$ cat src/rtl/t02_writeback_unit_if.sv
// Writeback bundle: ALU/load completion inputs, decode source indices, and register-file write port.
// The unit takes the slave view; upstream logic takes the master view.
interface t02_writeback_unit_if;
  logic        alu_valid;
  logic [4:0]  alu_rd;
  logic [31:0] alu_result;
  logic        load_req;
  logic [4:0]  load_rd;
  logic [2:0]  load_funct3;
  logic [1:0]  load_addr_lo;
  logic        mem_ack;
  logic [31:0] mem_rdata;
  logic [4:0]  rs1;
  logic [4:0]  rs2;
  logic        reg_write;
  logic [4:0]  write_index;
  logic [31:0] write_data;
  logic        load_busy;
  logic        stall;

  modport master (
    output alu_valid, alu_rd, alu_result,
    output load_req, load_rd, load_funct3, load_addr_lo,
    output mem_ack, mem_rdata, rs1, rs2,
    input  reg_write, write_index, write_data, load_busy, stall
  );

  modport slave (
    input  alu_valid, alu_rd, alu_result,
    input  load_req, load_rd, load_funct3, load_addr_lo,
    input  mem_ack, mem_rdata, rs1, rs2,
    output reg_write, write_index, write_data, load_busy, stall
  );
endinterface

$ cat src/rtl/t02_writeback_unit.sv
// Register-file writeback: merges ALU results and one outstanding load, 1-cycle registered write.
// No backpressure on writes; a one-entry hold buffer absorbs ALU/load collisions and raises stall.
module t02_writeback_unit (
  input  logic                  clk,
  input  logic                  nRST,
  t02_writeback_unit_if.slave   bus
);
  typedef enum logic {IDLE, WAIT_MEM} state_t;

  state_t      state_q, state_d;
  logic [4:0]  pend_rd_q, pend_rd_d;
  logic [2:0]  pend_f3_q, pend_f3_d;
  logic [1:0]  pend_off_q, pend_off_d;
  logic        hold_valid_q, hold_valid_d;
  logic [4:0]  hold_rd_q, hold_rd_d;
  logic [31:0] hold_data_q, hold_data_d;
  logic        reg_write_q, reg_write_d;
  logic [4:0]  write_index_q, write_index_d;
  logic [31:0] write_data_q, write_data_d;

  logic        stall;
  logic        load_fire;
  logic        alu_take;
  logic [7:0]  ld_byte;
  logic [15:0] ld_half;
  logic [31:0] load_data;

  always_comb begin
    ld_byte = bus.mem_rdata[7:0];
    case (pend_off_q)
      2'd1:    ld_byte = bus.mem_rdata[15:8];
      2'd2:    ld_byte = bus.mem_rdata[23:16];
      2'd3:    ld_byte = bus.mem_rdata[31:24];
      default: ld_byte = bus.mem_rdata[7:0];
    endcase
    ld_half = pend_off_q[1] ? bus.mem_rdata[31:16] : bus.mem_rdata[15:0];
    case (pend_f3_q)
      3'b000:  load_data = {{24{ld_byte[7]}}, ld_byte};
      3'b001:  load_data = {{16{ld_half[15]}}, ld_half};
      3'b100:  load_data = {24'd0, ld_byte};
      3'b101:  load_data = {16'd0, ld_half};
      default: load_data = bus.mem_rdata;
    endcase
  end

  // Load-use hazard only exists for a live, non-x0 destination.
  assign stall = hold_valid_q |
                 ((state_q == WAIT_MEM) && (pend_rd_q != 5'd0) &&
                  ((bus.rs1 == pend_rd_q) || (bus.rs2 == pend_rd_q)));

  assign load_fire = (state_q == WAIT_MEM) && bus.mem_ack;
  assign alu_take  = bus.alu_valid && !stall && (bus.alu_rd != 5'd0);

  always_comb begin
    state_d       = state_q;
    pend_rd_d     = pend_rd_q;
    pend_f3_d     = pend_f3_q;
    pend_off_d    = pend_off_q;
    hold_valid_d  = hold_valid_q;
    hold_rd_d     = hold_rd_q;
    hold_data_d   = hold_data_q;
    reg_write_d   = 1'b0;
    write_index_d = write_index_q;
    write_data_d  = write_data_q;

    case (state_q)
      IDLE: begin
        if (bus.load_req) begin
          state_d    = WAIT_MEM;
          pend_rd_d  = bus.load_rd;
          pend_f3_d  = bus.load_funct3;
          pend_off_d = bus.load_addr_lo;
        end
      end
      WAIT_MEM: begin
        if (bus.mem_ack) begin
          state_d = IDLE;
        end
      end
      default: state_d = IDLE;
    endcase

    // Load data wins the port; a colliding ALU result parks in the hold buffer.
    if (load_fire) begin
      if (pend_rd_q != 5'd0) begin
        reg_write_d   = 1'b1;
        write_index_d = pend_rd_q;
        write_data_d  = load_data;
      end
      if (alu_take) begin
        hold_valid_d = 1'b1;
        hold_rd_d    = bus.alu_rd;
        hold_data_d  = bus.alu_result;
      end
    end else if (hold_valid_q) begin
      reg_write_d   = 1'b1;
      write_index_d = hold_rd_q;
      write_data_d  = hold_data_q;
      hold_valid_d  = 1'b0;
    end else if (alu_take) begin
      reg_write_d   = 1'b1;
      write_index_d = bus.alu_rd;
      write_data_d  = bus.alu_result;
    end
  end

  always_ff @(posedge clk) begin
    if (!nRST) begin
      state_q       <= IDLE;
      pend_rd_q     <= 5'd0;
      pend_f3_q     <= 3'd0;
      pend_off_q    <= 2'd0;
      hold_valid_q  <= 1'b0;
      hold_rd_q     <= 5'd0;
      hold_data_q   <= 32'd0;
      reg_write_q   <= 1'b0;
      write_index_q <= 5'd0;
      write_data_q  <= 32'd0;
    end else begin
      state_q       <= state_d;
      pend_rd_q     <= pend_rd_d;
      pend_f3_q     <= pend_f3_d;
      pend_off_q    <= pend_off_d;
      hold_valid_q  <= hold_valid_d;
      hold_rd_q     <= hold_rd_d;
      hold_data_q   <= hold_data_d;
      reg_write_q   <= reg_write_d;
      write_index_q <= write_index_d;
      write_data_q  <= write_data_d;
    end
  end

  assign bus.reg_write   = reg_write_q;
  assign bus.write_index = write_index_q;
  assign bus.write_data  = write_data_q;
  assign bus.load_busy   = (state_q == WAIT_MEM);
  assign bus.stall       = stall;
endmodule

$ cat src/flat_wrapper.sv
// flat-port wrapper written by rule: the top's interface ports become plain ports
module t02_writeback_unit_flat 
  (clk, nRST, bus_alu_valid, bus_alu_rd, bus_alu_result, bus_load_req, bus_load_rd, bus_load_funct3, bus_load_addr_lo, bus_mem_ack, bus_mem_rdata, bus_rs1, bus_rs2, bus_reg_write, bus_write_index, bus_write_data, bus_load_busy, bus_stall);
  t02_writeback_unit_if bus_i ();
  input  logic clk;
  input  logic nRST;
  input wire logic [$bits(bus_i.alu_valid)-1:0] bus_alu_valid;
  input wire logic [$bits(bus_i.alu_rd)-1:0] bus_alu_rd;
  input wire logic [$bits(bus_i.alu_result)-1:0] bus_alu_result;
  input wire logic [$bits(bus_i.load_req)-1:0] bus_load_req;
  input wire logic [$bits(bus_i.load_rd)-1:0] bus_load_rd;
  input wire logic [$bits(bus_i.load_funct3)-1:0] bus_load_funct3;
  input wire logic [$bits(bus_i.load_addr_lo)-1:0] bus_load_addr_lo;
  input wire logic [$bits(bus_i.mem_ack)-1:0] bus_mem_ack;
  input wire logic [$bits(bus_i.mem_rdata)-1:0] bus_mem_rdata;
  input wire logic [$bits(bus_i.rs1)-1:0] bus_rs1;
  input wire logic [$bits(bus_i.rs2)-1:0] bus_rs2;
  output wire logic [$bits(bus_i.reg_write)-1:0] bus_reg_write;
  output wire logic [$bits(bus_i.write_index)-1:0] bus_write_index;
  output wire logic [$bits(bus_i.write_data)-1:0] bus_write_data;
  output wire logic [$bits(bus_i.load_busy)-1:0] bus_load_busy;
  output wire logic [$bits(bus_i.stall)-1:0] bus_stall;
  assign bus_i.alu_valid = bus_alu_valid;
  assign bus_i.alu_rd = bus_alu_rd;
  assign bus_i.alu_result = bus_alu_result;
  assign bus_i.load_req = bus_load_req;
  assign bus_i.load_rd = bus_load_rd;
  assign bus_i.load_funct3 = bus_load_funct3;
  assign bus_i.load_addr_lo = bus_load_addr_lo;
  assign bus_i.mem_ack = bus_mem_ack;
  assign bus_i.mem_rdata = bus_mem_rdata;
  assign bus_i.rs1 = bus_rs1;
  assign bus_i.rs2 = bus_rs2;
  assign bus_reg_write = bus_i.reg_write;
  assign bus_write_index = bus_i.write_index;
  assign bus_write_data = bus_i.write_data;
  assign bus_load_busy = bus_i.load_busy;
  assign bus_stall = bus_i.stall;
  t02_writeback_unit u_core (.clk(clk), .nRST(nRST), .bus(bus_i));
endmodule
$ cat config.mk
export PLATFORM = ihp-sg13g2
export DESIGN_NAME = t02_writeback_unit_flat
export DESIGN_NICKNAME = d
export VERILOG_FILES = /design/src/rtl/t02_writeback_unit_if.sv /design/src/rtl/t02_writeback_unit.sv /design/src/flat_wrapper.sv
export SDC_FILE = /design/constraint.sdc
export NUM_CORES = 1
export LEC_CHECK = 0
export BUFFER_PORTS_ARGS = -buffer_cell sg13g2_buf_2
export CAP_MARGIN = 20
export CORE_ASPECT_RATIO = 1.25
export CORE_MARGIN = 20
export CORE_UTILIZATION = 45
export CTS_CLUSTER_DIAMETER = 30
export DETAILED_ROUTE_END_ITERATION = 10
export GPL_TIMING_DRIVEN = 0
export PLACE_DENSITY_LB_ADDON = 0.3
export SLEW_MARGIN = 20
export SYNTH_ARGS = -nofsm -noshare
export SYNTH_HDL_FRONTEND = slang
export SYNTH_SLANG_ARGS = --single-unit
export TNS_END_PERCENT = 20
$ cat constraint.sdc
create_clock -name clk -period 3.2 [get_ports clk]
set_input_delay 0.16 -clock clk [delete_from_list [all_inputs] [get_ports clk]]
set_output_delay 0.16 -clock clk [all_outputs]
set_load 0.005 [all_outputs]
==> results of run 1 <==
==> worst min-delay path: cells and delay by family <==
kind	cells	cell delay, ps
simple gates	1	30
buf+inv	1	60
compound gates	1	50
==> cells in the mapped netlist, drive strengths merged <==
cell,count,area (sq um)
inv,7,38.1
nor3,4,43.5
and3,1,12.7
nand2,89,650
nor4,1,21.8
tiehi,1,7.26
a22oi,12,130
nor2b,13,125
mux2,33,599
dfrbpq,87,4260
or2,1,9.07
buf,58,1010
nand2b,18,163
dlygate4sd2,1,14.5
or4,2,29.0
a21oi,48,441
nand4,1,10.9
xor2,10,145
nor2,14,105
nand3b,1,12.7
a21o,32,406
o21ai,108,980
and2,7,63.5
nand3,72,653
==> path summary, 6_finish.rpt <==
check	cells past startpoint	slack [ps]	to
setup / recovery	11	1120	u_core.hold_data_q[14]$_SDFFE_PN0P_
hold reg to reg	2	290	u_core.hold_data_q[21]$_SDFFE_PN0P_
setup reg to reg	11	1120	u_core.hold_data_q[14]$_SDFFE_PN0P_
hold / removal	3	30	u_core.pend_f3_q[2]$_SDFFE_PN0P_
==> area by class of cell <==
type	instances	area (sq um)	share of cell area, %
timing repair buffer	183	1570	12.1
multi-input combinational	467	4600	35.6
tie	87	631	4.89
clock inverter	9	49.0	0.379
sequential	87	4260	33.0
inverter	7	38.1	0.295
buffer	59	1020	7.89
clock buffer	17	749	5.80
==> logic make-up after synthesis <==
kind of cell,share of synthesized area [%]
AOI/OAI and AO/OA,19.7
xor gates and xnor gates,1.46
buffers and inverters,10.7
DFF,42.9
muxes,6.03
other,0.0731
and+or+nand+nor,19.1
==> flip-flops by register name, summed over array words and instances, names as in the netlist <==
register / cells
u_core.bus.load_busy: 1
u_core.pend_rd_q: 5
u_core.bus.write_index: 5
u_core.hold_valid_q: 1
u_core.pend_off_q: 2
u_core.bus.reg_write: 1
u_core.pend_f3_q: 3
u_core.hold_rd_q: 5
u_core.bus.write_data: 32
u_core.hold_data_q: 32
==> metal layers <==
| metal | share of wire [%] | track usage, % | vias up |
|---|---|---|---|
| Metal5 | 0.11 | 0 | - |
| Metal4 | 5.7 | 0.155 | 5 |
| Metal3 | 43 | 14.9 | 234 |
| Metal2 | 51 | 26.2 | 2441 |
| Metal1 | - | - | 2738 |
==> power by group <==
part	internal, mW	total [mW]	switching, mW
Sequential	1.55	1.58	0.0254
Combinational	0.191	0.397	0.206
Clock	0.756	1.12	0.363
Total	2.50	3.09	0.594
==> results.md, run 1 <==
- First-pass GRT wire length: 39000 microns
- Max-cap violations: 0
- Most frequent cells in the layout: buf_2 (139), o21ai_1 (108), nand2_1 (88), dfrbpq_1 (87), tiehi (87)
- Reg clk slew, reported paths: 30 ps
- CP Max Fanout: 8
- CP arrival: 2240 ps
- Place WS: 1140 ps
- Hold Crit Start: bus_load_funct3[2]
- CP top delay family: buffers and inverters
- DRT iter0 DRCs: 345
- Leak: 612 nW
- Port Buffers: 132
- Worst setup SP type: flip-flop
- Vias per Instance: 5.91
- Minimum clock period: 2080 ps
- Commonest non-fill, non-tap cell in the layout: buf_2
- Grt ovf: 0
- Post-CTS setup buffers: 0
- Total Routed Length: 26100 microns
- DR pass1 iterations: 5
- N_diodes: 0
- Max Clk Rate: 480 MHz
- Headroom to the max-slew limit: 83.5%
- Clock root buffer: buf_8
- Total track usage: 9.96%
- Area grow syn2layout: 30.1%
- Initial antenna violation count: 0
- Final layout net count: 1003
- Final hold slack: 34.0 ps
- Clock sink count: 87
- Skew final: 7.38 ps
- Routed via count: 5418
- Fin. Hold Viols: 0
- Pwr Density: 240 nW/um^2
- Initial Util: 46.1%
- Worst path slowest cell: buf_1
- Yosys cell types: 33
- WP data required: 3360 ps
- Largest net degree at the start of global routing: 17
- Run status: finished with violations
- Metal4 wire length: 1500 microns
- Failing checks: fanout limit
- Clk buf depth: 2
- Setup TNS: 0 ps
- Routed len/inst: 28.5 microns
- Residual DRC: 0
- Share of cells above drive strength 1: 21.4%
- DR WL Metal3: 11200 microns
- # rows: 43
- Setup violators final: 0
- Tot Pwr: 3.09 mW
- Die W: 173 microns
- Post-route cell area: 12900 sq um
- VDD IR max: 0.00433 V
- DP HPWL: 21800 microns
- Final period utilization: 65.1%
- Die span in y: 206 microns
- Slack of the critical path: 1120 ps
- Cell Chain, Critical Path: xor2_1 -> nor3_2 -> a22oi_1 -> o21ai_1 -> buf_4 -> buf_16 -> buf_1 -> buf_16 -> buf_1 -> nand3_1 -> o21ai_1
- Worst Max-Slew Pin Slew: 414 ps
- RePlAce Congestion: 0.564
- Crit path kind: reg -> reg
- Mapped Cells: 621
- Final core utilization: 60.0%
- Fillers: 1224
- Dpl cell area: 12100 sq um
- H-tree levels: 4
- Synth Cell Area: 9930 sq um
- Sequential share of the synthesized area: 42.9%
- Die footprint: 35600 sq um
- Core Region: 21500 sq um
- Max incr delay on CP: 330 ps
- Ports: 134
- Unrepaired setup endpoints after global routing: no
- Ys Warns: 1
- Hold crit path type: in -> reg
- Layout Cells excl Fill: 916
- Setup crit end kind: flip-flop
- CTS tree: built
- Antenna viol nets, final: 0
- Resized Gates After CTS: 0
- Metal2 WL: 13500 microns
- TritonCTS buffer count: 17
- Placed cell count: 890
- Max-fanout violation count: 1
- Worst skew pair latency: 300 ps
- CP startpoint: u_core.pend_rd_q[3]$_SDFFE_PN0P_
- Tap Count: 0
- Vias in the first global route: 5454
- Worst r2r src: u_core.pend_rd_q[3]$_SDFFE_PN0P_
- # hold bufs at CTS: 0
- Crit path buffers/inverters: 5
- Avg Cell Area, Syn: 16.0 sq um
- Pins over their slew limit: 0
- #FFs+latches synth: 87
No activity file was read; power rests on OpenSTA's default activity.
==> run 2: changes to the inputs <==
==> constraint.sdc (replaced) <==
create_clock -name clk -period 2.1 [get_ports clk]
set_input_delay 0.105 -clock clk [delete_from_list [all_inputs] [get_ports clk]]
set_output_delay 0.105 -clock clk [all_outputs]
set_load 0.005 [all_outputs]
==> run 2 against run 1 <==
  * The flow still finishes with violations (fanout limit)
  * Global-route usage rose by 0.20 points
  * Largest power group unchanged
  * Die area did not move
  * Cell area rose by 5.8%
  * Critical path depth rose by 2
  * Combinational power rose by 66%
  * First-iteration DRC count rose by 2.6%
  * Critical endpoint unchanged
==> results.md, run 2 (same netlist as run 1, synthesis figures left out) <==
- Minimum clock period: 1930 ps
- Max-fanout violation count: 1
- Commonest non-fill, non-tap cell in the layout: buf_2
- Final layout net count: 1049
- WP data required: 2260 ps
- Cell mode on critical path: o21ai_1
- Routed len/inst: 27.9 microns
- Initial antenna violation count: 0
- TritonCTS buffer count: 17
- Die span in y: 206 microns
- First-pass GRT wire length: 40100 microns
- Pins over their slew limit: 0
- Initial Util: 46.1%
- Final hold slack: 8.55 ps
- Slack of the critical path: 167 ps
- Unrepaired setup endpoints after global routing: no
- Run status: finished with violations
- Skew final: 7.82 ps
- Core Region: 21500 sq um
- Area grow syn2layout: 37.7%
- Clock sink count: 87
- CP Max Fanout: 8
- Largest net degree at the start of global routing: 17
- Clk buf depth: 2
- DP HPWL: 21800 microns
- Vias in the first global route: 5660
- Die footprint: 35600 sq um
- Total Routed Length: 26800 microns
- Worst path slowest cell: dlygate4sd3_1
- Failing checks: fanout limit
- Pwr Density: 349 nW/um^2
- Antenna viol nets, final: 0
- DR pass1 iterations: 5
- Hold crit path type: in -> reg
- Tap Count: 0
- Worst setup SP type: input port
- DRT iter0 DRCs: 354
- H-tree levels: 4
- Ports: 134
- VDD IR max: 0.00653 V
- Most frequent cells in the layout: buf_2 (140), o21ai_1 (108), nand2_1 (88), dfrbpq_1 (87), tiehi (87)
- Setup violators final: 0
- Place WS: 36.9 ps
- Setup crit end kind: flip-flop
- # rows: 43
- Share of cells above drive strength 1: 20.5%
- Setup TNS: 0 ps
- CTS tree: built
- Leak: 587 nW
- Grt ovf: 0
- Vias per Instance: 5.86
- Residual DRC: 0
- Worst skew pair latency: 300 ps
- Clock root buffer: buf_8
- Max-cap violations: 0
- Die W: 173 microns
- CP arrival: 2090 ps
- Final period utilization: 92.0%
- Cell Chain, Critical Path: dlygate4sd3_1 -> buf_2 -> or4_1 -> o21ai_1 -> nor3_1 -> o21ai_1 -> buf_4 -> buf_16 -> buf_2 -> buf_16 -> buf_1 -> nand3_1 -> o21ai_1
- Fin. Hold Viols: 0
- Total track usage: 10.2%
- Max incr delay on CP: 370 ps
- Headroom to the max-slew limit: 86.1%
- Crit path kind: in -> reg
- Max Clk Rate: 517 MHz
- RePlAce Congestion: 0.564
- Worst Max-Slew Pin Slew: 349 ps
- Reg clk slew, reported paths: 30 ps
- Port Buffers: 132
- Routed via count: 5634
- N_diodes: 0
- Tot Pwr: 4.77 mW
-- run 2: path summary, 6_finish.rpt --
kind                            slack (ps)                             start  cells after the start                                   to
worst max-delay path                   170                     bus_alu_rd[0]                     13  u_core.hold_data_q[14]$_SDFFE_PN0P_
worst min-delay path                     9                bus_alu_result[14]                      3  u_core.hold_data_q[14]$_SDFFE_PN0P_
worst max register to register         170  u_core.pend_rd_q[1]$_SDFFE_PN0P_                     11  u_core.hold_data_q[14]$_SDFFE_PN0P_
worst min register to register         290  u_core.hold_rd_q[4]$_SDFFE_PN0P_                      2     u_core.hold_rd_q[4]$_SDFFE_PN0P_
-- run 2: layer usage --
metal	track usage (%)	up-vias	routed length (microns)
Metal5	0	-	26
Metal4	0.155	5	1570
Metal3	15.0	254	11300
Metal2	27.1	2543	13900
Metal1	-	2832	-
-- run 2: worst max-delay path: cells and delay by family --
kind | cells | cell delay (ps)
AOI/OAI and AO/OA | 3 | 350
buffers and inverters | 7 | 1170
and+or+nand+nor | 3 | 450
-- run 2: where the power goes --
group	total, mW	internal [mW]	switching, mW
Clock	1.70	1.15	0.552
Sequential	2.40	2.37	0.0387
Combinational	0.659	0.336	0.323
Total	4.77	3.85	0.913
-- run 2: area by class of cell --
type | instances | area [sq um]
Multi-Input combinational cell | 467 | 4600
Sequential cell | 87 | 4260
Fill cell | 1150 | 7860
Clock inverter | 9 | 49.0
Timing Repair Buffer | 229 | 2320
Inverter | 7 | 38.1
Tie cell | 87 | 631
Buffer | 59 | 1020
Clock buffer | 17 | 749
-- run 2: metrics by stage --
step           cells  utilization [%]  cell area (sq um)
2_1_floorplan    707                -              10600
3_3_place_gp     839             54.6              11800
3_5_place_dp     890             56.3              12100
4_1_cts          961             63.4              13700
5_1_grt          962             63.5              13700
6_report         962             63.5              13700
-- run 2: what timing repair did --
item | CTS | global route
setup buffers | 0 | 0
endpoints found under the hold margin | 45 | 1
resized for setup | 0 | 1
setup endpoints to repair | 0 | 32
hold buffers | 45 | 1
==> run 3: changes to the inputs <==
--- a/config.mk
+++ b/config.mk
@@ -8,8 +8,8 @@
 export BUFFER_PORTS_ARGS = -buffer_cell sg13g2_buf_2
 export CAP_MARGIN = 20
 export CORE_ASPECT_RATIO = 1.25
-export CORE_MARGIN = 20
-export CORE_UTILIZATION = 45
+export CORE_UTILIZATION = 57
+export CTS_BUF_LIST = sg13g2_buf_4 sg13g2_buf_8
 export CTS_CLUSTER_DIAMETER = 30
 export DETAILED_ROUTE_END_ITERATION = 10
 export GPL_TIMING_DRIVEN = 0
==> run 3 against run 2 <==
  * The flow still finishes with violations (fanout limit)
  * Sequential power barely moved
  * Register-to-register slack improved by 30 ps
  * Hold slack improved by 39 ps
  * Combinational power fell by 8.2%
  * Critical path type is now reg -> reg
  * Largest cell class unchanged
  * Largest power group unchanged
  * Highest routed layer unchanged
==> results.md, run 3 (same netlist as run 1, synthesis figures left out) <==
- Max Clk Rate: 525 MHz
- First-pass GRT wire length: 38500 microns
- WP data required: 2200 ps
- Crit path buffers/inverters: 5
- Max-cap violations: 0
- DRT iter0 DRCs: 429
- # rows: 38
- Port Buffers: 132
- Setup violators final: 0
- Worst skew pair latency: 230 ps
- Failing checks: fanout limit
- Max incr delay on CP: 260 ps
- Setup TNS: 0 ps
- Reg clk slew, reported paths: 30 ps
- Metal2 WL: 13200 microns
- DR pass1 iterations: 5
- Run status: finished with violations
- Die W: 153 microns
- Crit path kind: reg -> reg
- Total Routed Length: 25400 microns
- Clock sink count: 87
- CTS tree: built
- Max-fanout violation count: 1
- Metal4 wire length: 1650 microns
- Minimum clock period: 1900 ps
- Initial Util: 58.8%
- Hold crit path type: in -> reg
- Residual DRC: 0
- Ports: 134
- Routed via count: 5548
- Worst path slowest cell: dfrbpq_1
- Final hold slack: 47.7 ps
- Vias in the first global route: 5451
- Skew final: 4.31 ps
- DR WL Metal3: 10500 microns
- Tap Count: 0
- Commonest non-fill, non-tap cell in the layout: buf_2
- Worst setup SP type: flip-flop
- Largest net degree at the start of global routing: 17
- Post-CTS setup buffers: 0
- DP HPWL: 21400 microns
- Core Region: 16900 sq um
- Cell Chain, Critical Path: xor2_1 -> nor3_1 -> a22oi_1 -> o21ai_1 -> buf_4 -> buf_16 -> buf_2 -> buf_16 -> buf_1 -> nand3_1 -> o21ai_1
- Unrepaired setup endpoints after global routing: no
- Die footprint: 27900 sq um
- Fin. Hold Viols: 0
- Worst Max-Slew Pin Slew: 325 ps
- Area grow syn2layout: 26.6%
- N_diodes: 0
- VDD IR max: 0.00439 V
- Initial antenna violation count: 0
- FF-to-FF setup slack: 200 ps
- Routed len/inst: 27.7 microns
- CP top delay family: buffers and inverters
- Pwr Density: 324 nW/um^2
- Setup crit end kind: flip-flop
- CP Max Fanout: 8
- Leak: 354 nW
- Grt ovf: 0
- RePlAce Congestion: 0.531
- Share of cells above drive strength 1: 21.5%
- TritonCTS buffer count: 17
- H-tree levels: 4
- Vias per Instance: 6.06
- Most frequent cells in the layout: buf_2 (140), o21ai_1 (108), nand2_1 (88), dfrbpq_1 (87), tiehi (87)
- Clock root buffer: buf_8
- Antenna viol nets, final: 0
- Final period utilization: 90.7%
- CP arrival: 2000 ps
- Total track usage: 12.4%
- Pins over their slew limit: 0
- Clk buf depth: 2
- Headroom to the max-slew limit: 87.0%
- Final layout net count: 1003
- Die span in y: 183 microns
- Tot Pwr: 4.07 mW
## run 3: cell types whose count changed in the layout (fill, tap and decap cells not counted)
cell	before	now
buf_16	20	4
buf_8	24	40
dlygate4sd3_1	46	0
## run 3: final timing paths
check                                                            start                                endpoint  cells after the start
worst max-delay path                  u_core.pend_rd_q[4]$_SDFFE_PN0P_        u_core.hold_rd_q[1]$_SDFFE_PN0P_                     11
worst min-delay path                                bus_load_funct3[0]        u_core.pend_f3_q[0]$_SDFFE_PN0P_                      3
worst max register to register        u_core.pend_rd_q[4]$_SDFFE_PN0P_        u_core.hold_rd_q[1]$_SDFFE_PN0P_                     11
worst min register to register  u_core.bus.write_data[10]$_SDFFE_PN0P_  u_core.bus.write_data[10]$_SDFFE_PN0P_                      2
## run 3: worst min-delay path: cells and delay by family
kind / cells / cell delay, ps
AOI/OAI and AO/OA: 1 / 50
buffers and inverters: 1 / 60
and+or+nand+nor: 1 / 30
## run 3: metrics by stage
step           setup slack [ps]  util [%]  area, sq um  cells
3_5_place_dp               65.9      71.8        12100    890
6_report                    196      74.4        12600    916
3_3_place_gp                735      69.6        11800    839
4_1_cts                    48.6      74.4        12600    916
2_1_floorplan               949         -        10600    707
5_1_grt                    65.0      74.4        12600    916
## run 3: layout make-up
class	instances	area, sq um
tie	87	631
multi-input combinational	467	4600
clock inverter	9	49.0
inverter	7	38.1
clock buffer	17	401
timing repair buffer	183	1570
sequential	87	4260
buffer	59	1020
fill	773	4320
## run 3: report_power, final
part | total, mW | internal, mW | switching (mW)
registers | 2.40 | 2.36 | 0.0412
logic | 0.605 | 0.290 | 0.314
clock network | 1.06 | 0.603 | 0.459
total | 4.07 | 3.26 | 0.814
## run 3: routing by layer
metal	track usage [%]	share of wire [%]	vias up
Metal4	0.704	6.5	2
Metal1	-	-	2731
Metal2	33.1	52	2526
Metal5	0	0.11	-
Metal3	17.7	42	289
## run 3: timing repair
item                                    4_1_cts  5_1_grt
gates resized for setup                       0        1
hold buffers                                  0        0
endpoints found under the setup margin        0       16
